==> src/rtl/dac_update_sched.sv <==
// Round-robin scheduler sharing one write-only SPI master among N_CH DAC requesters.
// Optional build macro DAC_SCHED_SKIP_DUP_EN suppresses frames identical to the last one sent on a channel.
module dac_update_sched #(
    parameter int N_CH    = 4,
    parameter int CODE_W  = 8,
    parameter int FRAME_W = 16,
    localparam int SEL_W  = $clog2(N_CH)
) (
    input  logic                   clk_i,
    input  logic                   arst_i,
    input  logic [N_CH-1:0]        req_i,
    input  logic [N_CH*CODE_W-1:0] code_i,
    input  logic [N_CH*2-1:0]      pd_i,
    output logic [N_CH-1:0]        busy_o,
    output logic [N_CH-1:0]        done_o,
    output logic [FRAME_W-1:0]     spi_data_o,
    output logic                   spi_wre_o,
    input  logic                   spi_rdy_i,
    output logic [SEL_W-1:0]       cs_sel_o
);

    typedef enum logic [1:0] {S_IDLE, S_ISSUE, S_WAIT_LO, S_WAIT_HI} state_t;

    state_t              r_state;
    logic [SEL_W-1:0]    r_ptr;
    logic [SEL_W-1:0]    r_sel;
    logic [N_CH-1:0]     r_pend;
    logic [N_CH-1:0]     r_flight;
    logic [N_CH-1:0]     r_done;
    logic [FRAME_W-1:0]  r_data;
    logic                r_wre;
    logic [CODE_W-1:0]   r_code [N_CH];
    logic [1:0]          r_pd   [N_CH];

    logic                w_any;
    logic [SEL_W-1:0]    w_gnt;
    logic [SEL_W-1:0]    w_ptr_nxt;
    logic                w_grant_en;
    logic [N_CH-1:0]     w_gnt_oh;
    logic [FRAME_W-1:0]  w_frame;
    logic                w_skip;

    // NOTE: request slots carry no reset; pend gates every read, so stale contents are never used.
    always_ff @(posedge clk_i) begin
        for (int k = 0; k < N_CH; k++) begin
            if (req_i[k]) begin
                r_code[k] <= code_i[k*CODE_W +: CODE_W];
                r_pd[k]   <= pd_i[k*2 +: 2];
            end
        end
    end

    // Scan from the highest offset down so the lowest offset from r_ptr is the last to win.
    always_comb begin
        w_any = 1'b0;
        w_gnt = '0;
        for (int i = N_CH - 1; i >= 0; i--) begin
            int idx;
            idx = int'(r_ptr) + i;
            if (idx >= N_CH) idx = idx - N_CH;
            if (r_pend[idx]) begin
                w_any = 1'b1;
                w_gnt = SEL_W'(idx);
            end
        end
    end

    assign w_ptr_nxt  = (w_gnt == SEL_W'(N_CH - 1)) ? '0 : w_gnt + 1'b1;
    assign w_grant_en = (r_state == S_IDLE) && w_any && spi_rdy_i;
    assign w_gnt_oh   = N_CH'(1) << w_gnt;
    assign w_frame    = FRAME_W'({2'b00, r_pd[w_gnt], r_code[w_gnt], 4'b0000});

`ifdef DAC_SCHED_SKIP_DUP_EN
    logic [CODE_W-1:0] r_last_code [N_CH];
    logic [1:0]        r_last_pd   [N_CH];
    logic [N_CH-1:0]   r_last_vld;

    assign w_skip = r_last_vld[w_gnt] && (r_last_code[w_gnt] == r_code[w_gnt])
                    && (r_last_pd[w_gnt] == r_pd[w_gnt]);

    // last_sent follows the frame actually on the wire, captured when it completes.
    always_ff @(posedge clk_i or posedge arst_i) begin
        if (arst_i) begin
            r_last_vld <= '0;
            for (int k = 0; k < N_CH; k++) begin
                r_last_code[k] <= '0;
                r_last_pd[k]   <= '0;
            end
        end else if (r_state == S_WAIT_HI && spi_rdy_i) begin
            r_last_vld[r_sel]  <= 1'b1;
            r_last_code[r_sel] <= r_data[4 +: CODE_W];
            r_last_pd[r_sel]   <= r_data[4 + CODE_W +: 2];
        end
    end
`else
    assign w_skip = 1'b0;
`endif

    // NOTE: all state here is non-blocking so every branch sees pre-edge values.
    always_ff @(posedge clk_i or posedge arst_i) begin
        if (arst_i) begin
            r_state  <= S_IDLE;
            r_ptr    <= '0;
            r_sel    <= '0;
            r_pend   <= '0;
            r_flight <= '0;
            r_done   <= '0;
            r_data   <= '0;
            r_wre    <= 1'b0;
        end else begin
            // A fresh request beats the grant clear so the new slot contents are sent later.
            r_pend <= (r_pend & ~(w_grant_en ? w_gnt_oh : '0)) | req_i;
            r_wre  <= 1'b0;
            r_done <= '0;
            case (r_state)
                S_IDLE: begin
                    if (w_grant_en) begin
                        r_ptr <= w_ptr_nxt;
                        if (w_skip) begin
                            r_done <= w_gnt_oh;
                        end else begin
                            r_sel    <= w_gnt;
                            r_data   <= w_frame;
                            r_flight <= w_gnt_oh;
                            r_wre    <= 1'b1;
                            r_state  <= S_ISSUE;
                        end
                    end
                end
                S_ISSUE:   r_state <= S_WAIT_LO;
                S_WAIT_LO: if (!spi_rdy_i) r_state <= S_WAIT_HI;
                S_WAIT_HI: begin
                    if (spi_rdy_i) begin
                        r_done   <= N_CH'(1) << r_sel;
                        r_flight <= '0;
                        r_state  <= S_IDLE;
                    end
                end
                default:   r_state <= S_IDLE;
            endcase
        end
    end

    assign busy_o     = r_pend | r_flight;
    assign done_o     = r_done;
    assign spi_data_o = r_data;
    assign spi_wre_o  = r_wre;
    assign cs_sel_o   = r_sel;

endmodule

==> config.mk <==
export PLATFORM = asap7
export DESIGN_NAME = dac_update_sched
export DESIGN_NICKNAME = d
export VERILOG_FILES = /design/src/rtl/dac_update_sched.sv
export SDC_FILE = /design/constraint.sdc
export NUM_CORES = 1
export LEC_CHECK = 0
export ABC_AREA = 1
export BUFFER_PORTS_ARGS = -buffer_cell BUFx2_ASAP7_75t_R
export CORE_MARGIN = 2.5
export CORE_UTILIZATION = 40
export CORNER = TC
export CTS_BUF_LIST = BUFx4_ASAP7_75t_R BUFx8_ASAP7_75t_R
export DETAILED_ROUTE_END_ITERATION = 8
export HOLD_SLACK_MARGIN = 12.0
export PLACE_DENSITY = 0.72
export SLEW_MARGIN = 10
export SYNTH_ARGS = -nofsm -noshare
export SYNTH_HDL_FRONTEND = slang
export SYNTH_SLANG_ARGS = --single-unit
==> constraint.sdc <==
# times in ps, capacitances in fF
create_clock -name clk_i -period 320 [get_ports clk_i]
set_clock_uncertainty 10 [all_clocks]
set_input_delay 48 -clock clk_i [delete_from_list [all_inputs] [get_ports clk_i]]
set_output_delay 48 -clock clk_i [all_outputs]
set_load 2 [all_outputs]
# After elaboration in Yosys (flattened, before gate mapping)
# Memory sizes are Yosys's and may differ from the RTL's. A register that Yosys moved wholly into a read port is not among the register bits.
# Index checks and enable logic that the tools add are counted.
dict set report classes {
  bitwise 4
  shift 2
  eq_ne 7
  addsub 8
  mux 45
  n_reduce_logical 7
  order_cmp 8
}
# operator count
set ops {}
lappend ops {{$lt 32x4->1 const B} 4}
lappend ops {{$mux 32} 4}
lappend ops {{$mux 1} 22}
lappend ops {{$mux 4} 5}
lappend ops {{$mux 2} 8}
lappend ops {{$sub 3x3->4 const B} 3}
lappend ops {{$ge 3x3->1 const B} 3}
lappend ops {{$bmux 1 s2} 4}
lappend ops {{$or 4x4->4} 2}
lappend ops {{$pmux 2 s4} 1}
lappend ops {{$pmux 4 s2} 1}
lappend ops {{$shl 1x2->4 const A} 2}
lappend ops {{$add 2x2->3 const B} 2}
lappend ops {{$eq 2x2->1 const B} 3}
lappend ops {{$ne 2x2->1 const B} 3}
lappend ops {{$reduce_and 3->1} 2}
lappend ops {{$and 4x4->4} 1}
lappend ops {{$not 4->4} 1}
lappend ops {{$sub 2x3->4 const B} 1}
lappend ops {{$add 2x1->3 const B} 1}
lappend ops {{$ge 2x3->1 const B} 1}
lappend ops {{$add 2x1->2 const B} 1}
lappend ops {{$eq 2x1->1 const B} 1}
lappend ops {{$logic_and 1x1->1} 2}
lappend ops {{3 further kinds} 3}
dict set report totals {
  regBits 19
  word_cells 90
  ramBits 40
  out_inout_bits 27
  mem_count 2
  input_bits 47
}
# memory words word_bits read_ports rd_clocked_by_memory_dff write_ports line_no
set memory_table {}
lappend memory_table {r_code 4 8 1 1 4 32} ;# logic [CODE_W-1:0] r_code [N_CH];
lappend memory_table {r_pd 4 2 1 1 4 33} ;# logic [1:0] r_pd [N_CH];

# Depth between registers and ports, before layout
# Gate-level depths: netlist (run 1).
dict set report depth {
  depth_word 16
  ltp_mapped 13
  mapped_depth_nobuf 11
}

# Worst setup path after synthesis (run 1)
# OpenSTA, ideal clock, no wires.
dict set report synth_path {
  kind {flip-flop to flip-flop}
  startpoint {register r_ptr[0]}
  endpoint {register r_data[10] (netlist: spi_data_o[10]), read port of r_code}
  setup_slack_ps -15.6
  stages_incl_launch_ff 13
  synth_period_minus_slack_ps 335.6
  t_arrival_ps 300.4
  setup_ps 25.2
  path_cell_list {DFFASRHQNx1 > INVx3 > NOR2x1 > OAI21x1 > NAND2x1 > INVx1 > OAI21x1 > NAND2x2 > BUFx5 > NAND3x1 > AOI21x1 > NOR2x1 > AOI21x1}
}
dict set report synth_between {
  elab_chain_len 13
  elab_cells_between_ends 38
  cone_classes {7 x add/sub; 4 x order compare; 24 x mux; 3 x reduce/logical}
}
# item line_no
set synth_lines {}
lappend synth_lines {{from (decl)} 25} ;# logic [SEL_W-1:0] r_ptr;
lappend synth_lines {{from (signal assigned)} 118} ;# r_ptr <= w_ptr_nxt;
lappend synth_lines {{$add 2x2->3} 59} ;# idx = int'(r_ptr) + i;
lappend synth_lines {{$sub 3x3->4 or $ge 3x3->1 (tied branches)} 60} ;# if (idx >= N_CH) idx = idx - N_CH;
lappend synth_lines {{$mux 32} 60}
lappend synth_lines {{$bmux 1 s2} 61} ;# if (r_pend[idx]) begin
lappend synth_lines {{$mux 1 (not written as such) (2 in series)} 61}
lappend synth_lines {{$mux 1 (4 in series)} 61}
lappend synth_lines {{$logic_and 1x1->1 (2 in series)} 69} ;# assign w_grant_en = (r_state == S_IDLE) && w_any && spi_rdy_i;
lappend synth_lines {{$reduce_and 2->1 (no source line)} --}
lappend synth_lines {{to (decl)} 30} ;# logic [FRAME_W-1:0] r_data;
# Parallel ways exist; a longest one is shown, timed or not. The select of a mux whose other input is x is not followed.
# A chain may end at the register's enable or synchronous reset.

# Final worst setup path (run 1)
# Same ends and word-level chain as after synthesis.

==> results.yml, run 1 <==
routing:
  dr_wl_m3_um: 569
  wl_m4_um: 121
  firstDrtPassIters: 4
  drt-initial-drc-count: 116
  vias_per_cell: 5.577
  wl_per_cell_um: 1.640
  highest_layer: "M5"
  wl_m2_um: 445
  drt-total-wl_um: 1194
  drc: 0
  vias: 4060
  antenna_left: 0
min_path:
  whs_path_depth: 3
  hold_class: "in -> reg"
floorplan:
  num_io_pins: 74
  core.rowCount: 42
  die_w_um: 16.78
  start_util: 0.4176
  fp.dieArea_um2: 281.5
  core_um2: 132.9
  die_h_um: 16.78
layout:
  instances_no_fill: 728
  antenna_cells: 0
  final_net_count: 686
  n_fill_cell: 741
  multiInputGateArea_um2: 26.04
  area_growth_pct: 33.00
  fin_util: 0.5554
  regArea_um2: 22.66
  drive_gt1_frac: 0.3587
logic_synthesis:
  synth_commonest_cells: "78 x INVx1, 75 x NOR2x1, 46 x AO21x1"
  yosysMostFrequentCell: "INVx1"
  ys.warnings.count: 1
  synthFlopType: "DFFHQNx1"
  synth_cell_types: 31
  syn-cell-area_um2: 55.49
  syn_inst: 430
  synth_top_area_frac: 0.2102
  async_flop_share: 0.4203
  seq_area_frac_synth: 0.4083
  synth.area.top_cells: "DFFHQNx1 21%, DFFASRHQNx1 20%, NOR2x1 12%, AOI21x1 7.6%, AO21x1 7.3%"
  syn_avg_cell_area_um2: 0.1290
  yosysTopAreaCell: "DFFHQNx1"
  ys_ff_latch: 69
grt:
  gr-total-overflow: 0
  grt_max_degree: 30
  track_usage: 0.05322
  grt_pass1_vias: 4028
  grt_pass1_wl_um: 1931
timing:
  setup_viol: 21
  worstMarginPinSlew_ps: 96.28
  finalHoldViolations: 0
  whs_ps: 19.48
  fin_ws_ps: -26.34
  max_freq_mhz: 2887
  slew_headroom: 0.6991
  drv_slew: 0
  rsz0062_at_grt: "true"
  min_period_ps: 346.3
  fin_crit_sh: 1.082
clock_tree:
  cts.reportedPaths.clkPinSlew_ps: 23
  numCtsBuffers: 9
  cts_buffer_depth: 2
  clk_latency_ps: 64
  h-tree-depth: 3
  cts-root-buf: "BUFx4"
  cts_sinks: 69
  cts_tree: "done"
outcome:
  violations: "setup timing"
  status: "complete, but fails checks"
pwr:
  vdd_drop_max_mv: 5.341
  leakage_uw: 0.05594
  power.density_mw_per_mm2: 19700
placement:
  dpl_worst_slack_ps: -31.91
  dp_cells: 617
  place.gp.congestion: 0.5419
  place.port_buffers: 67
  dp.final_hpwl_um: 920.9
flow_run:
  drv_cap: 0
critical_path:
  endpoint_kind: "flop"
  rr_worst_depth: 13
  arrival_ps: 381
  startpoint_type: "flop"
  path_max_fanout: 6
  crit_required_ps: 355
  worstSetupPathType: "reg -> reg"
## layer usage
layer | GRT usage | vias up
M1 | - | 1717
M3 | 0.1044 | 180
M7 | 0 | -
M2 | 0.1059 | 2118
M6 | 0 | 0
M4 | 0.03013 | 45
M5 | 0.01972 | 0
## registers in the layout (all words and copies together), names as in the netlist
signal and flops:
r_flight 4, done_o 4, spi_data_o 10, r_state 2, spi_wre_o 1, r_code 32, r_pend 4, r_ptr 2
r_pd 8, cs_sel_o 2
## placed cells by master (no fill, tap or decap), drive strengths merged
| cell type | count |
|---|---|
| BUF | 207 |
| INV | 86 |
| NOR2 | 79 |
| AO21 | 47 |
| DFFHQN | 40 |
| AOI21 | 36 |
| OAI21 | 31 |
| DFFASRHQN | 29 |
| TIEHI | 29 |
| NAND3 | 20 |
| NAND2 | 18 |
| TIELO | 6 |
| AND5 | 4 |
| AND3 | 3 |
| AND2 | 2 |
| OA21 | 2 |
| AND4 | 1 |
| XOR2 | 1 |
| XNOR2 | 1 |
| AOI211 | 1 |
| AO32 | 1 |
## power by group
group          total, µW  switching [µW]  internal [µW]
logic                930             538            392
registers            354            34.4            320
clock network        170            89.2           80.4
## critical path, cell delays in order, from the launching register on
cell and delay [ps]:
DFFASRHQNx1 77, BUFx6f 31, NOR2x2 13, INVx2 9, AOI21x1 19, INVx1 15, NAND2x1 15, AOI21x1 22
NAND2x2 28, BUFx6f 28, NAND3x1 12, AOI21x1 16, NOR2x1 15, AOI21x1 13
## cells by family (layout without fill, tap and decap cells)
| group | Yosys count | count (layout) | share of synthesized area |
|---|---|---|---|
| other | 2 | 35 | 0.001576 |
| XOR/XNOR | 2 | 2 | 0.006306 |
| AND/OR/NAND/NOR | 127 | 127 | 0.2362 |
| buffers and inverters | 112 | 293 | 0.1235 |
| flip-flops | 69 | 69 | 0.4083 |
| AO/OA/AOI/OAI | 118 | 118 | 0.2241 |
## final cells by class
cell class	instances	share of cell area
multi-input combinational	247	0.3528
sequential	69	0.3070
timing repair buffer	195	0.2139
inverter	81	0.04919
tap	84	0.03319
tie	35	0.02074
clock buffer	12	0.01857
clock inverter	4	0.003556
timing repair inverter	1	0.0009878
## path summary, 6_finish.rpt
path	start	to	slack, ps
max	r_ptr[0]	spi_data_o[10]	-26
min	req_i[1]	r_pend[1]	19
max in group asynchronous	arst_i	spi_data_o[5]	248
min reg2reg	cs_sel_o[0]	cs_sel_o[0]	56
min in group asynchronous	arst_i	r_flight[0]	22
max reg2reg	r_ptr[0]	spi_data_o[10]	-26
## through the flow
stage          power (µW)  TNS (ps)  cell area, µm²
2_1_floorplan        1058    -147.9           57.08
3_3_place_gp         1203    -335.0           64.69
3_5_place_dp         1210    -383.7           64.69
4_1_cts              1428    -305.2           73.06
5_1_grt              1517    -648.6           73.80
6_report             1454    -381.5           73.80
## repair_timing
action | in CTS | in global routing
hold buffers | 82 | 0
gates resized for setup | 14 | 5
hold endpoints to repair | 73 | 0
setup buffers | 2 | 6
gates cloned | 4 | 1
setup endpoints to repair | 19 | 22
pin swaps | 7 | 4
(Power assumes the default switching activity.)
==> run 2: changes to the inputs <==
- GPL_TIMING_DRIVEN: default -> 0
==> run 2 against run 1 <==
  * The run still ends with setup timing unresolved
  * First-iteration DRC count down 16%
  * Sequential power down 1%
  * Global-route usage about the same
  * Critical path depth up 1
  * Register-to-register slack worse by 9 ps
  * Clock power down 6%
  * Final cell count up 0.82%
  * Via count up 1.9%
  * Power up 0.85%
  * Critical endpoint is now spi_data_o[13]
  * Largest cell class unchanged
  * Largest power group unchanged
==> results.yml, run 2 (synthesis results as in run 1) <==
layout:
  area_growth_pct: 35.08
  multiInputGateArea_um2: 26.70
  antenna_cells: 0
  largest_reg_flops: 32
  final_cell_mix: "169 x BUFx2, 78 x INVx1, 73 x NOR2x1"
  final_common_cell: "BUFx2"
  drive_gt1_frac: 0.3708
  regMostFlops: "r_code"
  finish.instance_area_um2: 74.96
  final_net_count: 692
  regArea_um2: 22.66
  n_fill_cell: 687
critical_path:
  critPathSlowestCell: "DFFASRHQNx1"
  cpLargestDelayFamily: "buffers and inverters"
  rrSetupSlack_ps: -36
  rr_worst_depth: 14
  worst-path-stages: 14
  path_cells: "BUFx12 > BUFx12f > NAND2x2 > AOI21x1 > INVx1 > NAND2x1 > AOI21x1 > NAND2x2 > BUFx6f > BUFx12f > NAND3x1 > AOI21x1 > NOR2x1 > AOI21x1"
  crit_end: "spi_data_o[13]"
  worstSetupPathType: "reg -> reg"
  r2r-start: "r_ptr[0]"
  crit_path_max_incr_delay_ps: 66
  arrival_ps: 389
  cp-startpoint: "r_ptr[0]"
  path_max_fanout: 6
  cpMostUsedCell: "AOI21x1"
  endpoint_kind: "flop"
  startpoint_type: "flop"
  path_buf_inv: 5
  r2r-end: "spi_data_o[13]"
  crit_required_ps: 353
pwr:
  power.density_mw_per_mm2: 19560
  vdd_drop_max_mv: 6.942
  total_power_uw: 1466
  leakage_uw: 0.05705
routing:
  drt-total-wl_um: 1210
  firstDrtPassIters: 3
  drc: 0
  antenna_left: 0
  vias_per_cell: 5.636
  dr_wl_m3_um: 574
  wl_per_cell_um: 1.649
  vias: 4137
  wl_m2_um: 455
  drt-initial-drc-count: 98
  wl_m4_um: 120
grt:
  grt_pass1_wl_um: 1950
  track_usage: 0.05317
  gr-total-overflow: 0
  grt_max_degree: 30
  grt_pass1_vias: 4020
placement:
  dp.final_hpwl_um: 902.2
  place_area_um2: 64.41
  place.gp.congestion: 0.5485
  place.port_buffers: 67
clock_tree:
  h-tree-depth: 3
  clk_latency_ps: 62
  numCtsBuffers: 9
  cts_tree: "done"
  cts-root-buf: "BUFx4"
  cts_buffer_depth: 2
  cts.reportedPaths.clkPinSlew_ps: 24
  cts_sinks: 69
flow_run:
  drv_cap: 0
floorplan:
  fp.dieArea_um2: 281.5
  num_io_pins: 74
  core.rowCount: 42
  start_util: 0.4176
  die_h_um: 16.78
  core_um2: 132.9
  die_w_um: 16.78
timing:
  fin_setup_tns_ps: -469.1
  slew_headroom: 0.2235
  setup_viol: 21
  worstMarginPinSlew_ps: 248.5
  fin_ws_ps: -35.80
  max_freq_mhz: 2811
  finalHoldViolations: 0
  fin_crit_sh: 1.112
  drv_slew: 0
  rsz0062_at_grt: "true"
  min_period_ps: 355.8
min_path:
  hold_class: "in -> reg"
  min-delay-start: "req_i[3]"
outcome:
  status: "complete, but fails checks"
  violations: "setup timing"
run 2: changes by cell type in the layout (fill, tap and decap cells not counted), sizes merged:
cell / before / now
BUF: 207 / 212
INV: 86 / 87
run 2: tightest hold or removal path, stage by stage:
cell and delay, ps:
BUFx2 16, NOR2x1 9, AO21x1 17, BUFx2 18
run 2: worst min-delay path by stage:
| stage | slack [ps] | endpoint | depth (start not counted) |
|---|---|---|---|
| floorplan | 45 | r_code[2][4] | 1 |
| global placement | 55 | cs_sel_o[0] | 1 |
| global route | 17 | r_pd[0][1] | 4 |
| CTS | 17 | r_pd[0][1] | 4 |
| detailed placement | 56 | cs_sel_o[0] | 1 |
| finish | 19 | r_pd[3][1] | 4 |
run 2: repair_timing:
item | in CTS | in global routing
resized for setup | 21 | 3
endpoints found under the setup margin | 20 | 22
cloned | 4 | 0
setup buffers | 12 | 3
endpoints found under the hold margin | 44 | 0
pin swaps | 16 | 7
hold buffers | 85 | 0
run 2: final cells by class:
class | count | share of cell area
inverters | 81 | 0.04843
repair buffers | 171 | 0.1756
plain buffers | 31 | 0.04454
well taps | 84 | 0.03268
clock inverters | 6 | 0.006224
multi-input cells | 247 | 0.3562
tie cells | 35 | 0.02042
flip-flops and latches | 69 | 0.3023
clock buffers | 10 | 0.01362
run 2: per-layer routing:
metal  vias up  part of all wire  GRT usage
M1        1726                 -          -
M2        2188              0.38     0.1079
M3         167              0.47     0.1050
M4          54             0.099    0.02694
M5           2             0.050    0.01958
M6           0                 0          0
M7           -                 0          0
run 2: through the flow:
stage | hold slack [ps] | setup WS, ps | util | std cells
CTS | 17.44 | -30.62 | 0.5602 | 731
global placement | 54.59 | -37.44 | 0.4847 | 614
finish | 18.67 | -35.80 | 0.5641 | 734
detailed placement | 56.31 | -41.32 | 0.4847 | 614
floorplan | 45.44 | -14.05 | - | 463
global route | 16.95 | -45.37 | 0.5641 | 734
run 2: power by group:
part / switching, µW / internal (µW)
combinational: 557 / 400
sequential: 30.0 / 319
clock: 95.9 / 63.8
total: 683 / 783
==> run 3: changes to the inputs <==
- PLACE_DENSITY: 0.72 -> 0.7
- clock period: 320 -> 360 ps (I/O delays scaled with it)
==> run 3 against run 2 <==
  * The run now ends clean
  * Setup slack better by 39 ps
  * Routed wire length is 4.8% lower
  * Non-clock buffer count is 36 lower
  * Sequential power is 11% lower
  * Largest cell class unchanged
  * Combinational power is 23% lower
  * Flip-flop and latch count stayed put
  * Sequential share of layout area is 1.7 points higher
  * Final area is 5.4% lower
  * Global-route usage is 0.28 points lower
  * Via count is 5.6% lower
  * Register-to-register slack better by 39 ps
  * Clock power is 7% lower
  * Critical path type unchanged
==> results.yml, run 3 (synthesis results as in run 1) <==
routing:
  highest_layer: "M5"
  wl_per_cell_um: 1.650
  wl_m2_um: 445
  drt-initial-drc-count: 83
  firstDrtPassIters: 4
  dr_wl_m3_um: 523
  antenna_left: 0
  wl_m4_um: 120
  vias: 3905
  drt-total-wl_um: 1152
  vias_per_cell: 5.595
  drc: 0
timing:
  fin_crit_sh: 0.9903
  rsz0062_at_grt: "true"
  drv_slew: 0
  max_freq_mhz: 2805
  fin_ws_ps: 3.507
  slew_headroom: 0.2316
  finalHoldViolations: 0
  worstMarginPinSlew_ps: 245.9
  setup_viol: 0
  min_period_ps: 356.5
critical_path:
  startpoint_type: "flop"
  cp-startpoint: "r_ptr[0]"
  endpoint_kind: "flop"
  path_max_fanout: 10
  worstSetupPathType: "reg -> reg"
  arrival_ps: 397
  rr_worst_depth: 10
  r2r-start: "r_ptr[0]"
  crit_required_ps: 400
floorplan:
  num_io_pins: 74
  die_h_um: 16.78
  fp.dieArea_um2: 281.5
  core.rowCount: 42
  die_w_um: 16.78
  core_um2: 132.9
  start_util: 0.4176
layout:
  regMostFlops: "r_code"
  final_common_cell: "BUFx2"
  finish.instance_area_um2: 70.92
  largest_reg_flops: 32
  area_growth_pct: 27.80
  final_cell_mix: "146 x BUFx2, 78 x INVx1, 75 x NOR2x1"
  antenna_cells: 0
  regArea_um2: 22.66
  drive_gt1_frac: 0.3225
  fin_util: 0.5337
  n_fill_cell: 735
  final_net_count: 656
  multiInputGateArea_um2: 25.91
placement:
  place_area_um2: 64.27
  dpl_worst_slack_ps: -4.943
  place.port_buffers: 67
  dp.final_hpwl_um: 885
  place.gp.congestion: 0.5545
clock_tree:
  cts-root-buf: "BUFx4"
  numCtsBuffers: 9
  clk_latency_ps: 64
  h-tree-depth: 3
  cts_sinks: 69
  cts.reportedPaths.clkPinSlew_ps: 24
  cts_buffer_depth: 2
  cts_tree: "done"
min_path:
  min-delay-start: "code_i[25]"
  hold_class: "in -> reg"
  whs_path_depth: 3
pwr:
  leakage_uw: 0.05217
  power.density_mw_per_mm2: 16950
  vdd_drop_max_mv: 4.577
grt:
  grt_pass1_wl_um: 1818
  grt_max_degree: 30
  gr-total-overflow: 0
  grt_pass1_vias: 3712
  track_usage: 0.05040
outcome:
  status: "complete, no violations"
flow_run:
  drv_cap: 0
run 3: worst paths after layout:
check                                  to  slack (ps)
min reg2reg                   cs_sel_o[0]          56
min                          r_code[3][1]          17
max reg2reg                   r_flight[3]           4
max in group asynchronous  spi_data_o[10]         257
min in group asynchronous       done_o[2]          39
max                           r_flight[3]           4
run 3: final cells by class:
class | count | share of cell area
Multi-Input combinational cell | 247 | 0.3653
Sequential cell | 69 | 0.3195
Timing Repair Buffer | 135 | 0.1400
Inverter | 81 | 0.05078
Buffer | 31 | 0.04585
Tap cell | 84 | 0.03454
Tie cell | 35 | 0.02159
Clock buffer | 12 | 0.01830
Clock inverter | 4 | 0.004112
run 3: timing repair:
item / 4_1_cts / 5_1_grt
setup buffers: 3 / 3
resized for setup: 0 / 1
setup endpoints to repair: 8 / 12
hold buffers: 45 / 17
gates cloned: 0 / 0
endpoints found under the hold margin: 44 / 17
run 3: critical path: stages (launching register included):
cell and delay [ps]:
DFFASRHQNx1 80, BUFx12f 32, NOR2x1 19, NOR2x1 21
NOR2x1 20, NOR2x1 15, AOI21x1 27, NAND2x2 26
NAND2x1 26, AND3x1 40, AO21x2 22
run 3: routing by layer:
metal | up-vias | global-route usage
M2 | 2010 | 0.1075
M1 | 1657 | -
M5 | 0 | 0.02258
M7 | - | 0
M4 | 46 | 0.02625
M6 | 0 | 0
M3 | 192 | 0.09158
run 3: through the flow:
step,total power (µW),setup TNS [ps],hold slack (ps),instances
after floorplan,935.3,0,51.44,463
after global placement,1028,-6.838,55.05,614
after detailed placement,1033,-29.15,56.42,614
after CTS,1196,0,13.08,678
after global routing,1256,-92.98,12.05,698
final,1202,0,16.51,698
run 3: power by group:
group | total [µW] | leakage (µW) | internal [µW] | switching, µW
clock | 149 | 0.00186 | 68.0 | 81.3
combinational | 741 | 0.0360 | 286 | 455
sequential | 312 | 0.0143 | 284 | 28.0
total | 1200 | 0.0522 | 638 | 564
